$ cat src/rtl/uart_cmd_ctrl.sv
// uart_cmd_ctrl: frames UART bytes (sync, addr, len, payload, xor checksum) into register-bus write bursts
module uart_cmd_ctrl #(
  parameter int CLK_FREQ     = 50_000_000,
  parameter int BAUD         = 115200,
  parameter int TIMEOUT_BITS = 20,
  parameter int MAX_LEN      = 16
) (
  input  logic       clk,
  input  logic       reset,
  input  logic       rx_valid,
  input  logic [7:0] rx_data,
  output logic       wr_en,
  output logic [7:0] wr_addr,
  output logic [7:0] wr_data,
  output logic       frame_ok,
  output logic       frame_err,
  output logic [1:0] err_code,
  output logic       busy
);
  localparam int TIMEOUT_CYC = TIMEOUT_BITS * (CLK_FREQ / BAUD);
  localparam int GW = $clog2(TIMEOUT_CYC + 1);
  localparam int AW = MAX_LEN > 1 ? $clog2(MAX_LEN) : 1;
  localparam logic [7:0] SYNC = 8'hA5;
  typedef enum logic [2:0] {IDLE, ADDR, LEN, DATA, CHK, WRITE} state_t;
  state_t state;
  logic [GW-1:0] gap;
  logic [7:0] idx, frame_len, base_addr, chk;
  logic [7:0] mem [MAX_LEN];
  always_ff @(posedge clk) begin
    wr_en <= 1'b0;
    frame_ok <= 1'b0;
    frame_err <= 1'b0;
    if (reset) begin
      state <= IDLE;
      busy <= 1'b0;
      wr_addr <= '0;
      wr_data <= '0;
      err_code <= '0;
      gap <= '0;
      idx <= '0;
      frame_len <= '0;
      base_addr <= '0;
      chk <= '0;
    end else begin
      case (state)
        IDLE: if (rx_valid && rx_data == SYNC) begin
          state <= ADDR;
          busy <= 1'b1;
          gap <= '0;
        end
        // the first write is issued from CHK, so WRITE stays one cycle past the last write
        WRITE: if (idx == frame_len) begin
          state <= IDLE;
          busy <= 1'b0;
        end else begin
          wr_en <= 1'b1;
          wr_addr <= base_addr + idx;
          wr_data <= mem[idx[AW-1:0]];
          frame_ok <= idx == frame_len - 8'd1;
          idx <= idx + 8'd1;
        end
        default: if (rx_valid) begin
          gap <= '0;
          case (state)
            ADDR: begin
              base_addr <= rx_data;
              chk <= rx_data;
              state <= LEN;
            end
            LEN: if (rx_data == 8'd0 || rx_data > 8'(MAX_LEN)) begin
              frame_err <= 1'b1;
              err_code <= 2'd1;
              state <= IDLE;
              busy <= 1'b0;
            end else begin
              frame_len <= rx_data;
              chk <= chk ^ rx_data;
              idx <= '0;
              state <= DATA;
            end
            DATA: begin
              mem[idx[AW-1:0]] <= rx_data;
              chk <= chk ^ rx_data;
              idx <= idx + 8'd1;
              if (idx == frame_len - 8'd1) state <= CHK;
            end
            default: if (rx_data == chk) begin
              wr_en <= 1'b1;
              wr_addr <= base_addr;
              wr_data <= mem[0];
              frame_ok <= frame_len == 8'd1;
              idx <= 8'd1;
              state <= WRITE;
            end else begin
              frame_err <= 1'b1;
              err_code <= 2'd2;
              state <= IDLE;
              busy <= 1'b0;
            end
          endcase
        end else if (gap == GW'(TIMEOUT_CYC - 1)) begin
          frame_err <= 1'b1;
          err_code <= 2'd3;
          state <= IDLE;
          busy <= 1'b0;
        end else begin
          gap <= gap + 1'b1;
        end
      endcase
    end
  end
endmodule
$ cat config.mk
export PLATFORM = ihp-sg13g2
export DESIGN_NAME = uart_cmd_ctrl
export DESIGN_NICKNAME = d
export VERILOG_FILES = /design/src/rtl/uart_cmd_ctrl.sv
export SDC_FILE = /design/constraint.sdc
export NUM_CORES = 1
export LEC_CHECK = 0
export ABC_AREA = 1
export BUFFER_PORTS_ARGS = -buffer_cell sg13g2_buf_2
export CORE_ASPECT_RATIO = 1.75
export CORE_MARGIN = 35
export CORE_UTILIZATION = 50
export CTS_BUF_LIST = sg13g2_buf_2
export CTS_CLUSTER_SIZE = 8
export DETAILED_ROUTE_END_ITERATION = 10
export GPL_TIMING_DRIVEN = 0
export PLACE_DENSITY = 0.69
export SLEW_MARGIN = 25
export SYNTH_ARGS = -nofsm -noshare
export SYNTH_HDL_FRONTEND = slang
export SYNTH_SLANG_ARGS = --single-unit
export TNS_END_PERCENT = 100
$ cat constraint.sdc
create_clock -name clk -period 1.8 [get_ports clk]
set_input_delay 0.27 -clock clk [delete_from_list [all_inputs] [get_ports clk]]
set_output_delay 0.27 -clock clk [all_outputs]
set_load 0.01 [all_outputs]
==> impl_results.md, run 1 <==
- Power Density: 442 nW/um^2
- Vias per std cell: 6.25
- Max-fanout violation count: 0
- Status: finished clean
- Vias in the first global route: 9060
- Post-synth top area share: 52.4%
- Starting Density: 51.0%
- H-tree depth: 3
- Synth Instances: 1225
- Worst Hold Class: input pin to flip-flop
- Row cnt: 67
- Drt drc: 0
- Detail Route Metal3 WL: 16100 um
- DR pass1 iterations: 5
- Worst path slowest cell: a221oi_1
- Synth Cell Area: 19000 sq um
- Buf/Inv on CP: 5
- Antenna-violating nets left: 0
- Area after DPL: 21200 sq um
- Delay-heaviest family, CP: compound AO/OA/AOI/OAI gates
- Worst-path clk slew: 0.06 ns
- Clock Skews: 0.0340 ns
- RD Place Congestion: 0.519
- Netlist cell types: 33
- Vias post-DR: 10100
- Critical-path cell list: buf_1, buf_1, buf_4, buf_1, buf_2, nand2_1, a221oi_1, o21ai_1, a21oi_1, a21oi_1, a21oi_1
- Area grow syn2layout: 17.1%
- Share of layout cells above drive strength 1: 14.4%
- Metal2 wire length: 25900 um
- Max Cap Viol: 0
- Post-route minimum period: 1.76 ns
- Fmax: 569 MHz
- Total Die Area: 71200 sq um
- Relative max-transition margin: 84.7%
- Register Area: 9950 sq um
- Yosys top cell by area: dfrbpq_1
- Fin nets: 1611
- Final setup fails: 0
- Logic pwr share: 15.7%
- CTS tree: built
- Core Area: 37200 sq um
- P_leak: 1.02 uW
- DP Wirelength: 39300 um
- Clock Path Buffers: 3
- Tapcells: 0
- Placed cells: 1529
- Starting DRT DRC Count: 893
- Internal Power: 7540 uW
- Final worst slack: 0.0428 ns
- Largest net degree at the start of global routing: 9
- Area of the multi-input gates: 7550 sq um
- Post-synthesis sequential element count: 203
- Sw Ratio: 23.2%
- Final Instance Area: 22200 sq um
- Setup Crit Path Kind: flip-flop to flip-flop
- Setup TNS: 0 ns
- Pre-CTS WS: -0.346 ns
- Avg Synthesized Cell Area: 15.5 sq um
- Hold Vio Cnt, Final: 0
- YS warnings: 1
- Worst Tran Pin Value: 0.383 ns
- Grt ovf: 0
- Final wirelength: 49100 um
- CP arrival: 2.06 ns
- CP Launch Type: flip-flop
- Wire length per cell: 30.3 um
- Root buf cell: buf_2
- Primary FF master, synth: dfrbpq_1
- Crit path capture type: flip-flop
- Total CTS buffers: 52
- Area contributors post-synth: dfrbpq_1 (52%), o21ai_1 (10%), nand2_1 (7.6%)
- Initial antenna violation count: 0
- Unrepaired setup endpoints after global routing: true
- Sw power: 2280 uW
- Layout Cells excl Fill: 1622
- FILL cells: 2055
- Max VDD drop: 20.8 mV
- Clock latency on the worst-skew pair: 0.44 ns
- Vert. Die Dim: 328 um
- Global-route wire length before repair: 70500 um
- Die W: 217 um
- Critical Path RT: 2.10 ns
- Clock power share: 18.4%
- Seq pwr share: 65.9%
- Clock sink total: 203
- Commonest cells in the netlist: o21ai_1 (219), dfrbpq_1 (203), nand2_1 (198)
- Number of antenna cells inserted: 0
- Crit share post-route: 97.6%
- Most common cell in the synthesized netlist: o21ai_1
- Total track usage: 8.90%
- Crit-path max cell delay: 0.34 ns
- I/O pins: 33
- Pins Over Slew Limit: 0
- Sequential fraction of the synthesis area: 52.4%
- Crit Path Max Fanout: 8
- PortBufs: 26
- WL Metal4: 7070 um
## path summary, 6_finish.rpt
path | end | cells after the start | slack, ns | start
min | mem[11][0] | 3 | 0.04 | rx_data[0]
min reg2reg | mem[11][2] | 2 | 0.29 | mem[11][2]
max | wr_data[2] | 11 | 0.04 | flip-flop
max reg2reg | wr_data[2] | 11 | 0.04 | flip-flop
## state kept, by name (all words and copies together), names as in the netlist, named ones only
| signal | count |
|---|---|
| chk | 8 |
| idx | 8 |
| busy | 1 |
| wr_addr | 8 |
| base_addr | 8 |
| frame_ok | 1 |
| wr_en | 1 |
| mem | 128 |
| state | 3 |
| frame_len | 8 |
| frame_err | 1 |
| gap | 14 |
| wr_data | 8 |
| err_code | 2 |
## what timing repair did
item / 4_1_cts / 5_1_grt
hold buffers: 0 / 1
endpoints found under the hold margin: 0 / 1
resized for setup: 27 / 40
setup buffers: 2 / 15
pin swaps: 6 / 16
setup endpoints to repair: 68 / 101
## tightest hold or removal path: cells and delay by family
family | cells | cell delay, ns
buffers and inverters | 2 | 0.10
AOI/OAI and AO/OA | 1 | 0.06
## power groups by stage
| stage | registers [uW] | clock network (uW) | logic [uW] |
|---|---|---|---|
| detailed placement | 6580 | 0 | 1440 |
| global route | 6470 | 1980 | 1680 |
| CTS | 6470 | 1790 | 1470 |
| global placement | 6570 | 0 | 1310 |
| floorplan | 6560 | 0 | 904 |
| finish | 6470 | 1800 | 1540 |
## metal layers
| metal | global-route usage (%) | share of wire [%] | up-vias |
|---|---|---|---|
| Metal1 | - | - | 4829 |
| Metal2 | 25.2 | 53 | 4691 |
| Metal3 | 10.1 | 33 | 613 |
| Metal4 | 2.18 | 14 | 9 |
| Metal5 | 0 | 0.063 | - |
## placed cells by master, fill, tap and decap left out
cell / count
a21o_1: 3
nand4_1: 6
nor2_2: 12
o21ai_1: 219
or2_1: 1
nor2b_2: 1
and2_1: 4
buf_4: 35
buf_8: 7
nor4_1: 6
a21oi_2: 7
nor3_2: 10
inv_2: 14
nor2_1: 60
a21oi_1: 145
dfrbpq_1: 202
nor3_1: 27
xnor2_1: 7
nand2b_1: 24
a22oi_1: 7
nor2b_1: 6
buf_1: 110
inv_1: 83
a221oi_1: 10
buf_2: 123
nand2_2: 15
nand3b_1: 1
inv_4: 8
nand3_1: 46
nor4_2: 1
nand2_1: 193
and3_1: 9
dfrbpq_2: 1
dlygate4sd3_1: 1
tiehi: 203
xor2_1: 15
## per-stage QoR
step / utilization, % / total power [uW] / hold WS (ns)
after floorplan: - / 7470 / 0.265
after global placement: 55.6 / 7890 / 0.275
after detailed placement: 57.1 / 8020 / 0.280
after CTS: 59.0 / 9730 / 0.0265
after global routing: 59.7 / 10100 / 0.00391
final: 59.7 / 9820 / 0.0350
## area by class of cell
type,count,share of cell area (%)
Sequential cell,203,44.8
Buffer,99,4.62
Clock buffer,57,2.33
Inverter,86,2.33
Timing Repair Buffer,120,4.77
Clock inverter,19,0.555
Tie cell,203,6.63
Multi-Input combinational cell,835,34.0
## cell families (layout without fill, tap and decap cells)
family	Yosys count	count (layout)	synth area share, %
simple gates	422	422	18.5
compound gates	391	391	19.2
flops	203	203	52.4
buf+inv	186	381	8.13
xor+xnor	22	22	1.68
other cells	1	203	0.0383
No activity file was read; power rests on OpenSTA's default activity.
==> run 2: changes to the inputs <==
--- a/config.mk
+++ b/config.mk
@@ -5,16 +5,15 @@
 export SDC_FILE = /design/constraint.sdc
 export NUM_CORES = 1
 export LEC_CHECK = 0
-export ABC_AREA = 1
-export BUFFER_PORTS_ARGS = -buffer_cell sg13g2_buf_2
 export CORE_ASPECT_RATIO = 1.75
 export CORE_MARGIN = 35
 export CORE_UTILIZATION = 50
 export CTS_BUF_LIST = sg13g2_buf_2
 export CTS_CLUSTER_SIZE = 8
 export DETAILED_ROUTE_END_ITERATION = 10
+export DONT_BUFFER_PORTS = 1
 export GPL_TIMING_DRIVEN = 0
-export PLACE_DENSITY = 0.69
+export PLACE_DENSITY = 0.68
 export SLEW_MARGIN = 25
 export SYNTH_ARGS = -nofsm -noshare
 export SYNTH_HDL_FRONTEND = slang
==> impl_results.md, run 2 <==
- Crit path capture type: flip-flop
- Worst Tran Pin Value: 0.427 ns (+0.0444 ns)
- Crit Path Max Fanout: 8 (unchanged)
- Layout Cells excl Fill: 1329 (-18%)
- Area of the multi-input gates: 8560 sq um (+13%)
- Hold Vio Cnt, Final: 0 (unchanged)
- Delay-heaviest family, CP: buffers and inverters
- Core Area: 38200 sq um (+2.8%)
- Global-route wire length before repair: 63000 um (-11%)
- Placed cells: 1233 (-19%)
- Drt drc: 0 (unchanged)
- Worst hold start: rx_data[7]
- Metal2 wire length: 24400 um (-5.8%)
- Total track usage: 7.78% (-1.1 points)
- Avg Synthesized Cell Area: 19.8 sq um (+28%)
- Root buf cell: buf_2
- Post-synthesis sequential element count: 203 (unchanged)
- Mux contribution to synthesized area: 20.2% (+20 points)
- Share of layout cells above drive strength 1: 10.9% (-3.5 points)
- Pins Over Slew Limit: 0 (unchanged)
- Status: finished clean
- Row cnt: 68 (+1.5%)
- Max Cap Viol: 0 (unchanged)
- Area contributors post-synth: dfrbpq_1 (51%), mux2_1 (12%), mux4_1 (7.9%)
- Reg2reg end: mem[6][1]
- Number of antenna cells inserted: 0 (unchanged)
- Tapcells: 0 (unchanged)
- Vias post-DR: 8413 (-17%)
- PortBufs: 0 (-100%)
- Yosys top cell by area: dfrbpq_1
- Max VDD drop: 5.30 mV (-75%)
- Area grow syn2layout: 14.9%
- Primary FF master, synth: dfrbpq_1
- Worst setup path start: state[0]
- Post-synth top area share: 51.2% (-1.2 points)
- Fin nets: 1317 (-18%)
- Final worst slack: 0.0445 ns (+0.00167 ns)
- Clock Skews: 0.0400 ns (+0.00603 ns)
- Clock power share: 19.8% (+1.4 points)
- Vias in the first global route: 8273 (-8.7%)
- Relative max-transition margin: 83.0% (-1.8 points)
- Most common cell after layout, fill and taps aside: tiehi
- Internal Power: 7240 uW (-3.9%)
- Final wirelength: 42600 um (-13%)
- Post-synthesis xor/xnor area fraction: 2.69% (+1.0 points)
- Pre-CTS WS: -0.551 ns (-0.205 ns)
- Starting DRT DRC Count: 624 (-30%)
- RD Place Congestion: 0.490 (-5.5%)
- Antenna-violating nets left: 0 (unchanged)
- Worst path slowest cell: buf_1
- Critical Path RT: 2.10 ns (about the same)
- Worst Hold Class: input pin to flip-flop
- Fmax: 570 MHz (about the same)
- Setup TNS: 0 ns (unchanged)
- Synth Instances: 981 (-20%)
- Netlist cell types: 37 (+12%)
- FILL cells: 2011 (-2.1%)
- Total CTS buffers: 52 (unchanged)
- Grt ovf: 0 (unchanged)
- Worst Hold Path EP: chk[7]
- FF-to-FF setup slack: 0.04 ns (about the same)
- Combinational family with the most area after synthesis: multiplexers
- Vias per std cell: 6.33 (+1.2%)
- Register Area: 9950 sq um (about the same)
- Detail Route Metal3 WL: 14900 um (-7.3%)
- Most common cell in the synthesized netlist: dfrbpq_1
- Wire length per cell: 32.0 um (+5.8%)
- Cells on worst reg2reg path: 10 (-1)
- Critical-path cell list: buf_2, buf_4, nand3b_1, buf_2, nor2_2, nand2_2, nor2_2, nand3_1, buf_1, mux2_1
- YS warnings: 1 (unchanged)
- Starting Density: 50.7% (-0.25 points)
- Crit-path max cell delay: 0.27 ns (-0.07 ns)
- Post-synthesis simple-gate area fraction: 14.8% (-3.8 points)
- Crit share post-route: 97.5% (about the same)
- CP Launch Type: flip-flop
- Area fraction in compound gates after synthesis: 6.16% (-13 points)
- Worst-path clk slew: 0.07 ns (about the same)
- Max-fanout violation count: 0 (unchanged)
- P_leak: 1.09 uW (+7.0%)
- CTS tree: built
- Logic pwr share: 9.6% (-6.1 points)
- Setup Crit Path Kind: flip-flop to flip-flop
- CP arrival: 2.06 ns (about the same)
- Post-route minimum period: 1.76 ns (-0.00167 ns)
- Clock sink total: 203 (unchanged)
- Commonest cells in the netlist: dfrbpq_1 (203), mux2_1 (132), nor2_1 (86)
- Sw power: 1720 uW (-25%)
- Vert. Die Dim: 331 um (+0.90%)
- Hold buffer count at CTS: 0 (unchanged)
- Commonest non-fill, non-tap cells in the layout: tiehi (203), dfrbpq_1 (199), mux2_1 (132), buf_1 (105), buf_2 (92)
- RR Startpoint: state[0]
- Clock latency on the worst-skew pair: 0.45 ns (about the same)
- Synth Cell Area: 19400 sq um (+2.3%)
- H-tree depth: 3 (unchanged)
- Largest net degree at the start of global routing: 9 (unchanged)
- Power Density: 402 nW/um^2 (-9.1%)
- Sw Ratio: 19.2% (-4.0 points)
- Sequential fraction of the synthesis area: 51.2% (-1.2 points)
- DP Wirelength: 32000 um (-19%)
- Total Die Area: 72400 sq um (+1.7%)
- Max reg flops: 128 (unchanged)
- DR pass1 iterations: 5 (unchanged)
- I/O pins: 33 (unchanged)
- WL Metal4: 3210 um (-55%)
- Hold Crit Depth: 3 (unchanged)
- Seq pwr share: 70.6% (+4.7 points)
- Die W: 219 um (+0.78%)
- Buf/Inv on CP: 4 (-1)
- Final setup fails: 0 (unchanged)
- Clock Path Buffers: 3 (unchanged)
- Initial antenna violation count: 1 (+1)
- Max Used Layer: Metal5
==> run 2: cell count changes in the layout (fill, tap and decap cells not counted), sizes merged, moves of 19 or more <==
cell,previous run,this run
inv,105,45
o21ai,219,43
mux2,0,132
mux4,0,40
a21oi,152,66
nand3,46,27
nand2,208,80
buf,275,222
==> run 2: power by group through the flow <==
| stage | clock, uW | sequential [uW] | combinational (uW) |
|---|---|---|---|
| floorplan | 0 | 6410 | 602 |
| global placement | 0 | 6430 | 760 |
| finish | 1780 | 6330 | 859 |
| detailed placement | 0 | 6440 | 817 |
| CTS | 1780 | 6320 | 830 |
| global route | 1960 | 6330 | 951 |
==> run 2: cell type report <==
cell class / count / share of cell area (%)
clock inverter: 20 / 0.513
multi-input combinational: 656 / 38.4
inverter: 25 / 0.610
tie: 203 / 6.61
sequential: 203 / 44.6
clock buffer: 57 / 2.32
buffer: 93 / 3.99
timing repair buffer: 72 / 2.95
==> run 2: repair_timing <==
action                                  in CTS  in global routing
cloned                                       0                  0
endpoints found under the setup margin     165                159
gates resized for setup                     29                 34
setup buffers                                5                 17
pin swaps                                    4                 10
==> run 2: worst reg2reg max path, delay by kind of cell, from the launching register on <==
kind	cells	stage delay, ns
muxes	1	0.20
DFF	1	0.22
and+or+nand+nor	5	0.56
buffers and inverters	4	0.63
==> run 2: logic make-up after synthesis <==
family | count (synthesis)
AO/OA/AOI/OAI | 125
XOR/XNOR | 36
buffers and inverters | 121
flip-flops | 203
multiplexers | 172
other | 1
AND/OR/NAND/NOR | 323
==> run 2: routing by layer <==
layer | GRT usage, % | vias up
Metal5 | 0 | -
Metal4 | 0.312 | 4
Metal3 | 9.71 | 352
Metal1 | - | 4100
Metal2 | 22.5 | 3957
==> run 2: how the worst max path moves through the flow <==
stage / to / slack (ns) / cells past startpoint
2_1_floorplan: gap[13] / 0.19 / 9
3_3_place_gp: wr_data[4] / -0.11 / 10
3_5_place_dp: wr_data[6] / -0.55 / 13
4_1_cts: flip-flop / 0.002 / 10
5_1_grt: busy / -0.02 / 15
6_report: mem[6][1] / 0.04 / 10
==> run 2: through the flow <==
step	hold WS, ns	util [%]	total power, uW	instance area, sq um
after global placement	0.294	54.6	7190	20900
final	0.0673	58.3	8960	22300
after CTS	0.0518	57.5	8930	22000
after detailed placement	0.298	55.5	7250	21200
after floorplan	0.274	-	7010	20900
after global routing	0.0132	58.3	9240	22300
==> run 3: changes to the inputs <==
--- a/config.mk
+++ b/config.mk
@@ -5,7 +5,6 @@
 export SDC_FILE = /design/constraint.sdc
 export NUM_CORES = 1
 export LEC_CHECK = 0
-export CORE_ASPECT_RATIO = 1.75
 export CORE_MARGIN = 35
 export CORE_UTILIZATION = 50
 export CTS_BUF_LIST = sg13g2_buf_2
==> impl_results.md, run 3 (same netlist as run 2, synthesis figures left out) <==
- Most common cell after layout, fill and taps aside: tiehi
- Hold Vio Cnt, Final: 0 (unchanged)
- Drt drc: 0 (unchanged)
- Starting Density: 51.2% (+0.41 points)
- Crit Path Max Fanout: 8 (unchanged)
- Area of the multi-input gates: 8570 sq um (+0.15%)
- Total Die Area: 71300 sq um (-1.5%)
- Global-route wire length before repair: 59000 um (-6.4%)
- Crit path capture type: flip-flop
- Status: finished clean
- Initial antenna violation count: 0 (-1)
- Grt ovf: 0 (unchanged)
- CP Launch Type: flip-flop
- Total track usage: 7.06% (-0.71 points)
- Setup Crit Path Kind: flip-flop to flip-flop
- Total CTS buffers: 58 (+12%)
- Share of layout cells above drive strength 1: 10.5% (-0.38 points)
- Worst Tran Pin Value: 0.344 ns (-0.0838 ns)
- Row cnt: 51 (-25%)
- Final worst slack: 0.0958 ns (+0.0513 ns)
- DR pass1 iterations: 4 (-1)
- Max reg flops: 128 (unchanged)
- Worst-path clk slew: 0.06 ns (about the same)
- Unrepaired setup endpoints after global routing: false
- Number of antenna cells inserted: 0 (unchanged)
- Worst Hold Class: input pin to flip-flop
- Die W: 267 um (+22%)
- Vias post-DR: 8035 (-4.5%)
- Register Area: 9950 sq um (about the same)
- CP arrival: 2.02 ns (-0.04 ns)
- Post-route minimum period: 1.70 ns (-0.0513 ns)
- P_leak: 1.07 uW (-1.8%)
- Relative max-transition margin: 86.3% (+3.3 points)
- Final wirelength: 39600 um (-7.1%)
- Sw power: 1750 uW (+1.7%)
- Pre-CTS WS: -0.455 ns (+0.0958 ns)
- Critical Path RT: 2.11 ns (about the same)
- Logic pwr share: 9.2% (-0.4 points)
- Clock Skews: 0.0536 ns (+0.0136 ns)
- FILL cells: 1970 (-2.0%)
- Wire length per cell: 29.4 um (-8.4%)
- I/O pins: 33 (unchanged)
- Final setup fails: 0 (unchanged)
- Max VDD drop: 7.96 mV (+50%)
- CTS tree: built
- Clock power share: 21.2% (+1.4 points)
- Fmax: 587 MHz (+3.0%)
- Total design power: 9100 uW (+1.5%)
- Pins Over Slew Limit: 0 (unchanged)
- Max Cap Viol: 0 (unchanged)
- Power Density: 406 nW/um^2 (+1.1%)
- RD Place Congestion: 0.501 (+2.2%)
- Crit share post-route: 94.7% (-2.8 points)
- DP Wirelength: 29500 um (-7.7%)
- Clock latency on the worst-skew pair: 0.47 ns (+0.02 ns)
- Commonest non-fill, non-tap cells in the layout: tiehi (203), dfrbpq_1 (202), mux2_1 (132), buf_1 (114), buf_2 (91)
- Setup TNS: 0 ns (unchanged)
- Internal Power: 7350 uW (+1.5%)
- Vias per std cell: 5.96 (-5.8%)
- Area grow syn2layout: 15.4%
- Core Area: 37900 sq um (-0.81%)
- Antenna-violating nets left: 0 (unchanged)
- Max-fanout violation count: 0 (unchanged)
- Vert. Die Dim: 267 um (-19%)
- Vias in the first global route: 8204 (-0.83%)
- Clock sink total: 203 (unchanged)
- Fin nets: 1322 (+0.38%)
- Hold buffer count at CTS: 0 (unchanged)
- Largest net degree at the start of global routing: 9 (unchanged)
- Sw Ratio: 19.2% (+0.035 points)
- PortBufs: 0 (unchanged)
- Root buf cell: buf_2
- H-tree depth: 3 (unchanged)
- Tapcells: 0 (unchanged)
- Seq pwr share: 69.6% (-1.0 points)
- Starting DRT DRC Count: 413 (-34%)
- Clock Path Buffers: 3 (unchanged)
run 3: worst paths after layout:
path	to	cells after the start	slack, ns	startpoint
setup / recovery	wr_data[4]	9	0.1	flip-flop
hold / removal	chk[7]	3	0.07	rx_data[7]
setup reg to reg	wr_data[4]	9	0.1	flip-flop
hold reg to reg	frame_len[7]	1	0.31	frame_len[7]
run 3: critical path, stage by stage, from the launching register on:
cell	delay, ns
dfrbpq_1	0.18
buf_1	0.20
buf_2	0.18
buf_2	0.24
mux4_1	0.31
mux4_1	0.19
nand2_1	0.04
a21oi_1	0.08
a21oi_1	0.07
nor2_1	0.05
run 3: routing by layer:
metal   routed length (um)  global-route usage (%)
Metal5                   6                       0
Metal3               19200                    12.4
Metal4                 883                   0.106
Metal2               19500                    16.1
run 3: layout make-up:
cell class	count	area share (%)
Inverter	25	0.608
Timing Repair Buffer	72	2.76
Clock buffer	65	2.63
Tie cell	203	6.58
Clock inverter	32	0.810
Buffer	92	3.91
Multi-Input combinational cell	656	38.3
Sequential cell	203	44.4
run 3: what timing repair did:
item	CTS	global route
pin swaps	2	10
resized for setup	25	28
setup buffers	2	20
endpoints found under the setup margin	151	168
run 3: power groups by stage:
stage	Sequential [uW]	Combinational [uW]	Clock (uW)
after global routing	6330	929	2130
final	6330	837	1930
after detailed placement	6430	791	0
after CTS	6330	805	1930
after floorplan	6410	602	0
after global placement	6430	742	0
run 3: per-stage QoR:
step / std cells / instance area (sq um) / utilization [%] / hold WS (ns)
finish: 1348 / 22400 / 59.0 / 0.0741
global route: 1348 / 22400 / 59.0 / 0.00672
CTS: 1331 / 22100 / 58.3 / 0.0536
detailed placement: 1233 / 21200 / 56.0 / 0.296
global placement: 1183 / 20900 / 55.0 / 0.299
floorplan: 1183 / 20900 / - / 0.274
